`config.mk`:
```
export PLATFORM = ihp-sg13g2
export DESIGN_NAME = girl10_in_cond
export DESIGN_NICKNAME = d
export VERILOG_FILES = /design/src/rtl/girl10_pkg.sv /design/src/rtl/girl10_deb_bit.sv /design/src/rtl/girl10_in_cond.sv
export SDC_FILE = /design/constraint.sdc
export NUM_CORES = 1
export LEC_CHECK = 0
export BUFFER_PORTS_ARGS = -buffer_cell sg13g2_buf_2
export CORE_UTILIZATION = 53
export DETAILED_ROUTE_END_ITERATION = 7
export PLACE_DENSITY = 0.8
export SYNTH_ARGS = -nofsm -noshare
export SYNTH_HDL_FRONTEND = slang
export SYNTH_SLANG_ARGS = --single-unit
```
`constraint.sdc`:
```
create_clock -name clk -period 0.9 [get_ports clk]
set_clock_uncertainty 0.15 [all_clocks]
set_input_delay 0.18 -clock clk [delete_from_list [all_inputs] [get_ports clk]]
set_output_delay 0.18 -clock clk [all_outputs]
set_load 0.01 [all_outputs]
```
`src/rtl/girl10_pkg.sv`:
```
// rtl/girl10_pkg.sv - shared defaults, counter width and top FSM states for the input conditioner
package girl10_pkg;

    localparam int NX_DEF  = 7;
    localparam int DEB_DEF = 4;
    localparam int CNT_W   = 4;

    typedef enum logic {
        SETTLE = 1'b0,
        RUN    = 1'b1
    } state_t;

endpackage

```
`src/rtl/girl10_deb_bit.sv`:
```
// rtl/girl10_deb_bit.sv - one input bit: two-flop synchronizer, debounce counter and change pulse
module girl10_deb_bit
    import girl10_pkg::*;
#(
    parameter int   DEB     = DEB_DEF,
    parameter logic RST_VAL = 1'b0
) (
    input  logic i_clk,
    input  logic i_rst_n,
    input  logic i_raw,
    input  logic i_run,
    output logic o_clean,
    output logic o_chg
);

    localparam logic [CNT_W-1:0] CNT_MAX = CNT_W'(DEB - 1);

    logic             r_s1;
    logic             r_s2;
    logic             r_clean;
    logic             r_chg;
    logic [CNT_W-1:0] r_cnt;

    always_ff @(posedge i_clk or negedge i_rst_n) begin
        if (!i_rst_n) begin
            r_s1    <= 1'b0;
            r_s2    <= 1'b0;
            r_clean <= RST_VAL;
            r_chg   <= 1'b0;
            r_cnt   <= '0;
        end else begin
            r_s1  <= i_raw;
            r_s2  <= r_s1;
            r_chg <= 1'b0;
            // While settling the output simply tracks the synchronizer.
            if (!i_run) begin
                r_clean <= r_s2;
                r_cnt   <= '0;
            end else if (r_s2 == r_clean) begin
                r_cnt <= '0;
            end else if (r_cnt < CNT_MAX) begin
                r_cnt <= r_cnt + 1'b1;
            end else begin
                r_clean <= r_s2;
                r_cnt   <= '0;
                r_chg   <= 1'b1;
            end
        end
    end

    assign o_clean = r_clean;
    assign o_chg   = r_chg;

endmodule

```
`src/rtl/girl10_in_cond.sv`:
```
// rtl/girl10_in_cond.sv - conditions raw controller inputs and latches the key bit
module girl10_in_cond
    import girl10_pkg::*;
#(
    parameter int            NX      = NX_DEF,
    parameter int            DEB     = DEB_DEF,
    parameter logic [NX-1:0] RST_VAL = '0
) (
    input  logic          clk,
    input  logic          rst,
    input  logic [NX-1:0] x_raw,
    input  logic          key_raw,
    input  logic          key_load,
    output logic [NX-1:0] x_clean,
    output logic          keyinput0,
    output logic [NX-1:0] chg,
    output logic          valid,
    output logic          key_locked
);

    // One bit wider than the debounce counter so DEB+1 fits for DEB up to 15.
    localparam logic [CNT_W:0] SETTLE_END = (CNT_W + 1)'(DEB + 1);

    state_t         r_state;
    logic [CNT_W:0] r_settle_cnt;
    logic           r_valid;
    logic           r_key_s1;
    logic           r_key_s2;
    logic           r_keyinput0;
    logic           r_key_locked;
    logic           w_run;

    always_ff @(posedge clk or negedge rst) begin
        if (!rst) begin
            r_state      <= SETTLE;
            r_settle_cnt <= '0;
            r_valid      <= 1'b0;
        end else begin
            case (r_state)
                SETTLE: begin
                    if (r_settle_cnt == SETTLE_END) begin
                        r_state <= RUN;
                        r_valid <= 1'b1;
                    end else begin
                        r_settle_cnt <= r_settle_cnt + 1'b1;
                    end
                end
                RUN:     r_state <= RUN;
                default: r_state <= SETTLE;
            endcase
        end
    end

    always_ff @(posedge clk or negedge rst) begin
        if (!rst) begin
            r_key_s1     <= 1'b0;
            r_key_s2     <= 1'b0;
            r_keyinput0  <= 1'b0;
            r_key_locked <= 1'b0;
        end else begin
            r_key_s1 <= key_raw;
            r_key_s2 <= r_key_s1;
            if (key_load && !r_key_locked) begin
                r_keyinput0  <= r_key_s2;
                r_key_locked <= 1'b1;
            end
        end
    end

    assign w_run = (r_state == RUN);

    for (genvar gi = 0; gi < NX; gi++) begin : g_bit
        girl10_deb_bit #(
            .DEB     (DEB),
            .RST_VAL (RST_VAL[gi])
        ) u_bit (
            .i_clk   (clk),
            .i_rst_n (rst),
            .i_raw   (x_raw[gi]),
            .i_run   (w_run),
            .o_clean (x_clean[gi]),
            .o_chg   (chg[gi])
        );
    end

    assign valid      = r_valid;
    assign keyinput0  = r_keyinput0;
    assign key_locked = r_key_locked;

endmodule

```
After elaboration in Yosys (flattened, before gate mapping) --
Cells that the tools add are included.
Storage, ports and cells: word-level logic and storage cells 157, output and inout port bits 17, register bits 67
Cells by class: equal/unequal tests 22, magnitude comparators 7, $add $sub $neg 8, reduce and logical (&&, ||, !) cells 11, bitwise operators 2, mux-type cells 65
Operators by type and width (count):
- $mux W4 | 21
- $mux W1 | 43
- $add A4 B1 Y4 const B | 7
- $lt A4 B2 Y1 const B | 7
- $ne A2 B2 Y1 const B | 14
- $reduce_and A2 Y1 | 9
- $eq A1 B1 Y1 | 7
- $add A5 B1 Y5 const B | 1
- $eq A5 B3 Y1 const B | 1
- $not A1 Y1 | 2
- $pmux W1 S2 | 1
- $logic_and A1 B1 Y1 | 1
- $logic_not A1 Y1 | 1

Depth between registers and ports, before layout --
Gate-level depths: netlist (run 1).
word-level depth 4, depth in mapped cells 4

Hierarchy --
A second synthesis (run 1) with hierarchy kept.
Unflattened totals: cell total of the unflattened synthesis 137, area total of the unflattened synthesis 3505.4 sq um
Modules (own cells, without submodules):
- girl10_deb_bit | area each 391.9 sq um, cells an instance 15, instances 7
- girl10_in_cond | area each 762.0 sq um, cells an instance 32, instances 1

Least setup slack after synthesis (run 1) --
OpenSTA, ideal clock, no wires.
path type reg2reg, start reg r_state, end reg r_settle_cnt[4], arrival time 591 ps, path slack 37 ps, path buffers 1, stages on the path, launching flop included 5, clock period less this slack 863 ps, library setup time 123 ps, data required time 627 ps, path through dfrbpq_1 buf_16 nor2b_2 nand4_1 xnor2_1
On the way: word-level cells in the longest chain between the ends 2
Ends and longest elaborated chain:
- from (decl) | line girl10_in_cond.sv:24 | state_t r_state;
- from (signal assigned) | line girl10_in_cond.sv:35 | r_state <= SETTLE;
- from (signal assigned) | line girl10_in_cond.sv:42 | r_state <= RUN;
- from (signal assigned) | line girl10_in_cond.sv:48 | RUN: r_state <= RUN;
- $not A1 Y1 (no line)
- $reduce_and A2 Y1 (no line)
- to (signal assigned) | line girl10_in_cond.sv:45 | r_settle_cnt <= r_settle_cnt + 1'b1;
- to (decl) | line girl10_in_cond.sv:25 | logic [CNT_W:0] r_settle_cnt;
No other way between the ends. A chain may end at the register's enable or synchronous reset.

Final worst setup path (run 1) --
start reg r_settle_cnt[0], end reg r_settle_cnt[4]
On the way: word-level cells in the longest chain between the ends 3
Ends and longest elaborated chain:
- parallel branches: the longest is 3 deep, another holds $add A5 B1 Y5
Parallel ways; which one is timed is not known.

==> results.toml, run 1 <==
[outcome]
status = "finished, final reports clean"

[clocking]
insertion_delay_ns = 0.23
clock-sinks = 53
path_clk_slew_ns = 0.05
htreeDepth = 3
cts_tree = "built"
cts-buffers-inserted = 9
clockBufferDepth = 2
cts-root-buf = "buf_4"

[drt]
drc = 0
wirelength_um = 4708
drt_iter0_drc = 75
wl_metal3_um = 1775
vias_per_cell = 5.495
routedLengthmetal2_um = 2884
vias = 1110
ant_nets = 0
drt-pass1-iter-count = 4
wl_per_cell_um = 23.31
wl_metal4_um = 49

[sta]
worst_pin_slew_ns = 0.2137
fin_setup_tns_ns = 0
slew_headroom_pct = 91.48
post-route-period-util_pct = 97.00
finalSetupViolCount = 0
drv_fanout = 0
finalMaxSlewViolations = 0
clock.fmax_mhz = 1146
hold_viol_final = 0
rsz0062_at_grt = "true"
min_period_ns = 0.8730

[cells_and_area]
fin_nets = 212
layout-drive-gt1-share_pct = 28.71
fin_area_um2 = 4264
insertedDiodeCount = 0
final_util_pct = 65.06
areaGrowthSynthToFinish_pct = 17.21
fin_cells = 202

[global_routing]
grt_max_degree = 9
track_usage_pct = 5.054
grt-ovfl-total = 0
first_global_vias = 1175
grt_first_pass_wirelength_um = 7603
antenna_found_initial = 0

[run]
cap_violations = 0

[worst_setup_path]
r2r_slack_ns = 0.03
arrival_ns = 0.84
endpoint_kind = "flop"
crit_type = "flop to flop"
crit_required_ns = 0.86
cp-start-kind = "flop"
crit_fanout = 4

[place]
post-place-cells = 178
placed_area_um2 = 3901
place.gp.congestion = 0.4690
port_buffers = 27
dp_hpwl_um = 3560

[die]
nWellTaps = 0
die_w_um = 117.9
die-area_um2 = 13890
start_util_pct = 55.51
core_area_um2 = 6554
die_h_um = 117.9
num_io_pins = 28
fp-row-count = 21

[synth]
synth_nets = 164
ys_seq_elements = 53
postSynthCellCount = 153
synth_cell_types = 20
syn-mean-instance-area_um2 = 23.78
yosysWarnings = 1
yosysSeqAreaShare_pct = 71.37
syn_area_um2 = 3638

[power_and_ir_drop]
power_density_nw_per_um2 = 1350
p_total_mw = 5.756
p_leak_nw = 177.1
vdd.ir_drop.worst_v = 0.01188

[hold_path]
hold_path_class = "primary input to asynchronous set/reset pin"
[per-stage QoR]
step                      worst slack (ns)  hold slack [ns]
after floorplan                    0.03681          0.03358
after global placement             0.05115          0.03421
after detailed placement           0.01247          0.03422
after CTS                        0.0005226          0.03134
after global routing              -0.02663          0.02350
final                              0.02703          0.03608
[final timing paths]
check                                         startpoint                                end  cells past startpoint
max                          r_settle_cnt[0]$_DFFE_PN0P_        r_settle_cnt[4]$_DFFE_PN0P_                      3
min                                                  rst  g_bit[1].u_bit.r_cnt[0]$_DFF_PN0_                      1
max reg2reg                  r_settle_cnt[0]$_DFFE_PN0P_        r_settle_cnt[4]$_DFFE_PN0P_                      3
min reg2reg                g_bit[3].u_bit.r_s1$_DFF_PN0_      g_bit[3].u_bit.r_s2$_DFF_PN0_                      0
max in group asynchronous                            rst     g_bit[3].u_bit.o_chg$_DFF_PN0_                      2
min in group clk           g_bit[3].u_bit.r_s1$_DFF_PN0_      g_bit[3].u_bit.r_s2$_DFF_PN0_                      0
[routing by layer]
| layer | part of all wire, % | track usage [%] | up-vias |
|---|---|---|---|
| Metal5 | 0 | 0 | - |
| Metal4 | 1.0 | 0 | 0 |
| Metal3 | 38 | 6.889 | 10 |
| Metal2 | 61 | 14.29 | 483 |
| Metal1 | - | - | 617 |
[layout by cell type, fill, tap and decap left out]
cell	Yosys	layout
mux2_1	9	9
buf_8	1	6
dfrbpq_1	53	44
nor4_2	0	1
buf_2	0	32
nand2_1	22	22
nand3b_1	1	1
xor2_1	7	7
nand2b_1	1	1
dlygate4sd3_1	0	9
nor2b_1	2	2
or2_1	1	1
nor2b_2	1	1
buf_4	0	9
a21oi_1	2	2
a21o_1	2	2
nor2_1	22	22
dfrbpq_2	0	9
nand4_1	1	1
xnor2_1	10	10
nand3_1	1	1
inv_1	1	4
buf_1	14	6
[kinds of logic after synthesis]
group                  after synthesis  synth area share (%)
multiplexers                         9                 4.489
AO/OA/AOI/OAI                        4                 1.197
AND/OR/NAND/NOR                     53                 11.32
XOR/XNOR                            17                 6.783
buffers and inverters               17                 4.838
flip-flops                          53                 71.37
[synth_stat cells]
library cell,count,area [um^2]
nor2b_1,2,18.14
a21oi_1,2,18.14
nand3_1,1,9.072
nand2_1,22,159.7
nand3b_1,1,12.70
nor4_1,1,10.89
buf_1,14,101.6
xor2_1,7,101.6
mux2_1,9,163.3
nor2b_2,1,12.70
nand4_1,1,10.89
xnor2_1,10,145.2
buf_16,1,45.36
inv_1,1,5.443
buf_8,1,23.59
dfrbpq_1,53,2596
a21o_1,2,25.40
or2_1,1,9.072
nand2b_1,1,9.072
nor2_1,22,159.7
[where the power goes]
part | total, mW | internal, mW | switching, mW
clock | 0.848 | 0.378 | 0.469
combinational | 0.868 | 0.478 | 0.390
sequential | 4.04 | 3.82 | 0.218
total | 5.76 | 4.68 | 1.08
[state kept, by name, summed over array words and instances, names as in the netlist]
| register | cells |
|---|---|
| r_key_s2 | 1 |
| r_state | 1 |
| keyinput0 | 1 |
| g_bit.u_bit.o_clean | 7 |
| g_bit.u_bit.r_s1 | 7 |
| g_bit.u_bit.r_s2 | 7 |
| valid | 1 |
| g_bit.u_bit.r_cnt | 14 |
| r_settle_cnt | 5 |
| r_key_s1 | 1 |
| key_locked | 1 |
| g_bit.u_bit.o_chg | 7 |
[worst max-delay path, cell delays in order (launching register included)]
cell      delay [ns]
dfrbpq_1        0.19
nor2b_2         0.13
nand4_1         0.15
xnor2_1         0.13
[repair_timing]
action | 4_1_cts | 5_1_grt
hold buffers | 9 | 0
gates resized for setup | 2 | 12
hold endpoints to repair | 9 | 0
endpoints found under the setup margin | 2 | 35
pin swaps | 1 | 0
setup buffers | 0 | 3
[cell type report]
cell class                 count  area [um^2]
clock buffer                   9        130.6
clock inverter                 3        16.33
fill                         289         2290
inverter                       1        5.443
multi-input combinational     83        876.4
sequential                    53         2613
timing repair buffer          53        622.3
No activity file was read; power rests on OpenSTA's default activity.
==> inputs of run 2 (changes only) <==
- CORE_UTILIZATION: 53 -> 57
- PLACE_DENSITY: 0.8 -> 0.85
- REMOVE_ABC_BUFFERS: default -> 1
- clock period: 0.9 -> 1.1 ns (I/O delays scaled with it)
==> run 2 against run 1 <==
  * Sequential cell count did not move
  * Combinational power fell by 21%
  * Setup slack improved by 0.12 ns
  * Critical endpoint is now r_state$_DFF_PN0_
==> results.toml, run 2 (synthesis gave the netlist of run 1 again) <==
[sta]
min_period_ns = 0.9506
fin_setup_tns_ns = 0
finalMaxSlewViolations = 0
worst_pin_slew_ns = 0.2200
finalSetupViolCount = 0
clock.fmax_mhz = 1052
drv_fanout = 0
slew_headroom_pct = 91.23
hold_viol_final = 0
post-route-period-util_pct = 86.42
rsz0062_at_grt = "false"

[worst_setup_path]
crit_fanout = 6
crit_type = "flop to flop"
cp_slowest_cell = "dfrbpq_1"
crit_required_ns = 1.06
cp-start-kind = "flop"
max_stage_delay_ns = 0.25
endpoint_kind = "flop"
arrival_ns = 0.91
path_cells = "inv_1 > nor4_1 > a21o_1"
r2r_cells = 3

[place]
placed_area_um2 = 3836
dp_hpwl_um = 3396
port_buffers = 27
place.gp.congestion = 0.4795

[global_routing]
first_global_vias = 1179
grt_first_pass_wirelength_um = 7293
grt_max_degree = 9
grt-ovfl-total = 0
track_usage_pct = 5.173
antenna_found_initial = 0

[power_and_ir_drop]
pwr-share-seq_pct = 70.5
power_frac_clock_pct = 14.7
power_density_nw_per_um2 = 1132
vdd.ir_drop.worst_v = 0.009509
power_frac_comb_pct = 14.8
swShare_pct = 18.65
p_leak_nw = 143.7
p_int_mw = 3.787
switching_power_mw = 0.8681

[clocking]
cts-buffers-inserted = 9
cts.repair.resized = 0
htreeDepth = 3
path_clk_slew_ns = 0.05
cts-root-buf = "buf_4"
clockBufferDepth = 2
insertion_delay_ns = 0.22
cts_tree = "built"
clock-sinks = 53

[drt]
wl_metal4_um = 63
vias_per_cell = 5.579
vias = 1088
drt-pass1-iter-count = 3
ant_nets = 0
drc = 0
wirelength_um = 4507
wl_metal3_um = 1909
wl_per_cell_um = 23.11
drt_iter0_drc = 33
routedLengthmetal2_um = 2533

[cells_and_area]
top_register = "g_bit.u_bit.r_cnt"
insertedDiodeCount = 0
multiInputGateArea_um2 = 865.5
fillCellCount = 271
layout-drive-gt1-share_pct = 21.54
fin_nets = 205
regArea_um2 = 2596
areaGrowthSynthToFinish_pct = 13.07
largest_reg_flops = 14
final_common_cell = "dfrbpq_1"
most-common-layout-cells = "53 x dfrbpq_1, 29 x buf_2, 22 x nand2_1, 22 x nor2_1"
fin_area_um2 = 4113

[die]
nWellTaps = 0
start_util_pct = 60.76
core_area_um2 = 5988
die_w_um = 114.9
die-area_um2 = 13200
fp-row-count = 20
num_io_pins = 28
die_h_um = 114.9

[outcome]
status = "finished, final reports clean"

[hold_path]
hold_path_class = "primary input to flop"
hold_depth = 2

[run]
cap_violations = 0
-- run 2: changes by cell type in the layout (fill, tap and decap cells not counted), sizes merged --
cell	delta
dlygate4sd3	-1
buf	-6
-- run 2: final cells by class --
type | count | area share (%)
Sequential cell | 53 | 63.12
Inverter | 1 | 0.1323
Multi-Input combinational cell | 83 | 21.04
Clock inverter | 3 | 0.3970
Clock buffer | 9 | 3.176
Timing Repair Buffer | 46 | 12.13
-- run 2: critical path: cells and delay by family, from the launching register on --
family,cells,cell delay [ns]
DFF,1,0.25
and+or+nand+nor,1,0.22
AOI/OAI and AO/OA,1,0.16
buffers and inverters,1,0.05
-- run 2: through the flow --
stage / power, mW / util (%) / setup slack [ns] / std cells / hold slack (ns)
after floorplan: 3.696 / - / 0.1993 / 137 / 0.03358
after global placement: 3.931 / 64.06 / 0.2043 / 175 / 0.03371
after detailed placement: 3.999 / 64.06 / 0.1354 / 175 / 0.03422
after CTS: 4.698 / 68.70 / 0.1164 / 195 / 0.02287
after global routing: 4.857 / 68.70 / 0.04954 / 195 / 0.01375
final: 4.656 / 68.70 / 0.1494 / 195 / 0.02956
-- run 2: path summary, 6_finish.rpt --
check | from | end | slack [ns]
min in group asynchronous | rst | g_bit[2].u_bit.r_cnt[1]$_DFF_PN0_ | 0.10
hold reg to reg | r_key_s1$_DFF_PN0_ | r_key_s2$_DFF_PN0_ | 0.05
setup / recovery | r_settle_cnt[2]$_DFFE_PN0P_ | r_state$_DFF_PN0_ | 0.15
setup reg to reg | r_settle_cnt[2]$_DFFE_PN0P_ | r_state$_DFF_PN0_ | 0.15
max in group asynchronous | rst | g_bit[6].u_bit.o_chg$_DFF_PN0_ | 0.42
hold / removal | key_load | key_locked$_DFFE_PN0P_ | 0.03
-- run 2: layer usage --
layer | GRT usage, % | vias to the layer above | share of wire [%]
Metal1 | - | 597 | -
Metal4 | 0.2931 | 0 | 1.4
Metal2 | 13.70 | 483 | 56
Metal5 | 0 | - | 0
Metal3 | 7.480 | 8 | 42
-- run 2: power by group through the flow --
stage | Clock [mW] | Sequential [mW] | Combinational (mW)
floorplan | 0 | 3.31 | 0.386
global placement | 0 | 3.29 | 0.640
detailed placement | 0 | 3.32 | 0.679
CTS | 0.707 | 3.29 | 0.705
global route | 0.767 | 3.31 | 0.775
finish | 0.683 | 3.28 | 0.689
-- run 2: repair_timing --
action | 4_1_cts | 5_1_grt
setup buffers | 0 | 0
hold buffers | 8 | 0
endpoints found under the hold margin | 8 | 0
==> inputs of run 3 (changes only) <==
- PLACE_DENSITY: 0.85 -> 0.86
- SETUP_SLACK_MARGIN: default -> 0.4
- SYNTH_HIERARCHICAL: default -> 1
==> run 3 against run 2 <==
  * Synthesized cell count down 10%
  * Design area rose by 15%
  * Cell count rose by 11%
  * Synthesized area down 3.6%
  * Global-route usage increased by 0.95 points
  * Power is 14% higher
  * Critical path depth unchanged
  * Critical path type unchanged
  * Largest power group unchanged
==> results.toml, run 3 <==
[power_and_ir_drop]
vdd.ir_drop.worst_v = 0.005364
power_density_nw_per_um2 = 1124
p_leak_nw = 116.7
swShare_pct = 20.58
p_int_mw = 4.227
switching_power_mw = 1.095
power_frac_comb_pct = 23.1
power_frac_clock_pct = 13.2
pwr-share-seq_pct = 63.6

[synth]
ys.flop_type = "dfrbpq_1"
syn-mean-instance-area_um2 = 25.59
syn_area_um2 = 3505
ys_seq_elements = 53
synthTopCellsByCount = "53 x dfrbpq_1, 22 x nor2_1, 14 x nand2_2"
synth_cell_types = 18
synth_top_area_cell = "dfrbpq_1"
synth_top_area_share_pct = 74.07
synth_area_leaders = "dfrbpq_1 74%, nor2_1 4.6%, nand2_2 4.3%, mux2_1 4.1%, xnor2_1 4.1%"
yosysSeqAreaShare_pct = 74.07
synth_most_common_cell = "dfrbpq_1"
postSynthCellCount = 137
yosysWarnings = 10

[worst_setup_path]
cp_slowest_cell = "dfrbpq_2"
r2r_cells = 3
cp.depth = 3
path_cells = "nor2b_2 > nand4_1 > xnor2_1"
r2r_slack_ns = 0.19
crit_family = "simple AND/OR/NAND/NOR gates"
crit_fanout = 5
max_stage_delay_ns = 0.19
crit_required_ns = 1.06
endpoint_kind = "flop"
cp-start-kind = "flop"
worst-path-buf-inv = 0
arrival_ns = 0.87
crit_type = "flop to flop"

[cells_and_area]
largest_reg_flops = 14
insertedDiodeCount = 0
areaGrowthSynthToFinish_pct = 35.04
multiInputGateArea_um2 = 1022
regArea_um2 = 2640
top_register = "g_bit.u_bit/r_cnt"
most-common-layout-cells = "29 x dfrbpq_1, 24 x dfrbpq_2, 24 x buf_2"
layout-drive-gt1-share_pct = 56.68
final_common_cell = "dfrbpq_1"
fillCellCount = 211
fin_nets = 227
fin_area_um2 = 4734

[sta]
hold_viol_final = 0
finalSetupViolCount = 0
drv_fanout = 0
rsz0062_at_grt = "true"
post-route-period-util_pct = 82.89
min_period_ns = 0.9118
clock.fmax_mhz = 1097
worst_pin_slew_ns = 0.1978
fin_setup_tns_ns = 0
slew_headroom_pct = 92.11
finalMaxSlewViolations = 0
setup_slack_ns = 0.1882

[clocking]
cts_tree = "built"
htreeDepth = 3
clock-sinks = 53
clockBufferDepth = 2
cts-buffers-inserted = 9
insertion_delay_ns = 0.23
cts-root-buf = "buf_4"
path_clk_slew_ns = 0.05

[run]
cap_violations = 0

[global_routing]
grt_max_degree = 9
track_usage_pct = 6.122
grt-ovfl-total = 0
antenna_found_initial = 0
first_global_vias = 1248
grt_first_pass_wirelength_um = 8244

[die]
core_area_um2 = 5879
die_w_um = 113.4
fp-row-count = 20
num_io_pins = 28
start_util_pct = 59.63
die-area_um2 = 12860
die_h_um = 113.4
nWellTaps = 0

[drt]
routedLengthmetal2_um = 3406
vias = 1176
ant_nets = 0
wl_metal4_um = 68
drc = 0
wirelength_um = 5460
drt_iter0_drc = 51
vias_per_cell = 5.419
wl_metal3_um = 1984
drt-pass1-iter-count = 4
wl_per_cell_um = 25.16

[place]
dpl_worst_slack_ns = 0.1669
place.gp.congestion = 0.4934
placed_area_um2 = 3905
port_buffers = 27
dp_hpwl_um = 3428

[hold_path]
hold_path_class = "primary input to flop"
hold_depth = 2

[outcome]
status = "finished, final reports clean"
==> run 3: layout make-up <==
cell class	count	area share, %
Clock buffer	9	2.760
Timing Repair Buffer	68	19.43
Sequential cell	53	55.77
Multi-Input combinational cell	83	21.58
Clock inverter	3	0.3450
Inverter	1	0.1150
==> run 3: path summary, 6_finish.rpt <==
path / startpoint / to
min reg2reg: g_bit[1].u_bit/r_s1$_DFF_PN0_ / g_bit[1].u_bit/r_s2$_DFF_PN0_
max: r_settle_cnt[0]$_DFFE_PN0P_ / r_settle_cnt[4]$_DFFE_PN0P_
min in group asynchronous: rst / g_bit[6].u_bit/r_s1$_DFF_PN0_
max reg2reg: r_settle_cnt[0]$_DFFE_PN0P_ / r_settle_cnt[4]$_DFFE_PN0P_
min: key_load / key_locked$_DFFE_PN0P_
max in group asynchronous: rst / r_settle_cnt[2]$_DFFE_PN0P_
==> run 3: metrics by stage <==
step	util [%]	power [mW]	instances	hold WS [ns]
final	80.52	5.322	217	0.02216
after floorplan	-	3.752	137	0.03358
after CTS	77.19	5.161	210	0.005010
after global placement	66.42	3.994	176	0.03479
after detailed placement	66.42	4.054	176	0.03422
after global routing	80.52	5.536	217	0.004867
==> run 3: power by group through the flow <==
| stage | Clock, mW | Sequential, mW | Combinational, mW |
|---|---|---|---|
| after global placement | 0 | 3.32 | 0.677 |
| final | 0.705 | 3.39 | 1.23 |
| after global routing | 0.791 | 3.42 | 1.33 |
| after detailed placement | 0 | 3.34 | 0.709 |
| after floorplan | 0 | 3.33 | 0.423 |
| after CTS | 0.711 | 3.34 | 1.11 |
==> run 3: per-layer routing <==
metal / GRT usage (%) / vias up / share of wire [%]
Metal2: 16.94 / 524 / 62
Metal1: - / 643 / -
Metal5: 0 / - / 0
Metal4: 0.1883 / 0 / 1.2
Metal3: 8.426 / 9 / 36
==> run 3: kinds of logic (layout without fill, tap and decap cells) <==
group | Yosys count | after routing | synth area share [%]
AND/OR/NAND/NOR | 54 | 54 | 13.25
flip-flops | 53 | 53 | 74.07
XOR/XNOR | 17 | 17 | 7.039
multiplexers | 9 | 9 | 4.710
AO/OA/AOI/OAI | 3 | 3 | 0.7764
buffers and inverters | 1 | 81 | 0.1553
==> run 3: timing repair <==
action                                 in CTS  in global routing
endpoints found under the hold margin       8                  0
gates resized for setup                    52                 29
setup buffers                              14                  7
pin swaps                                  21                 16
hold buffers                                8                  0
setup endpoints to repair                  53                 54
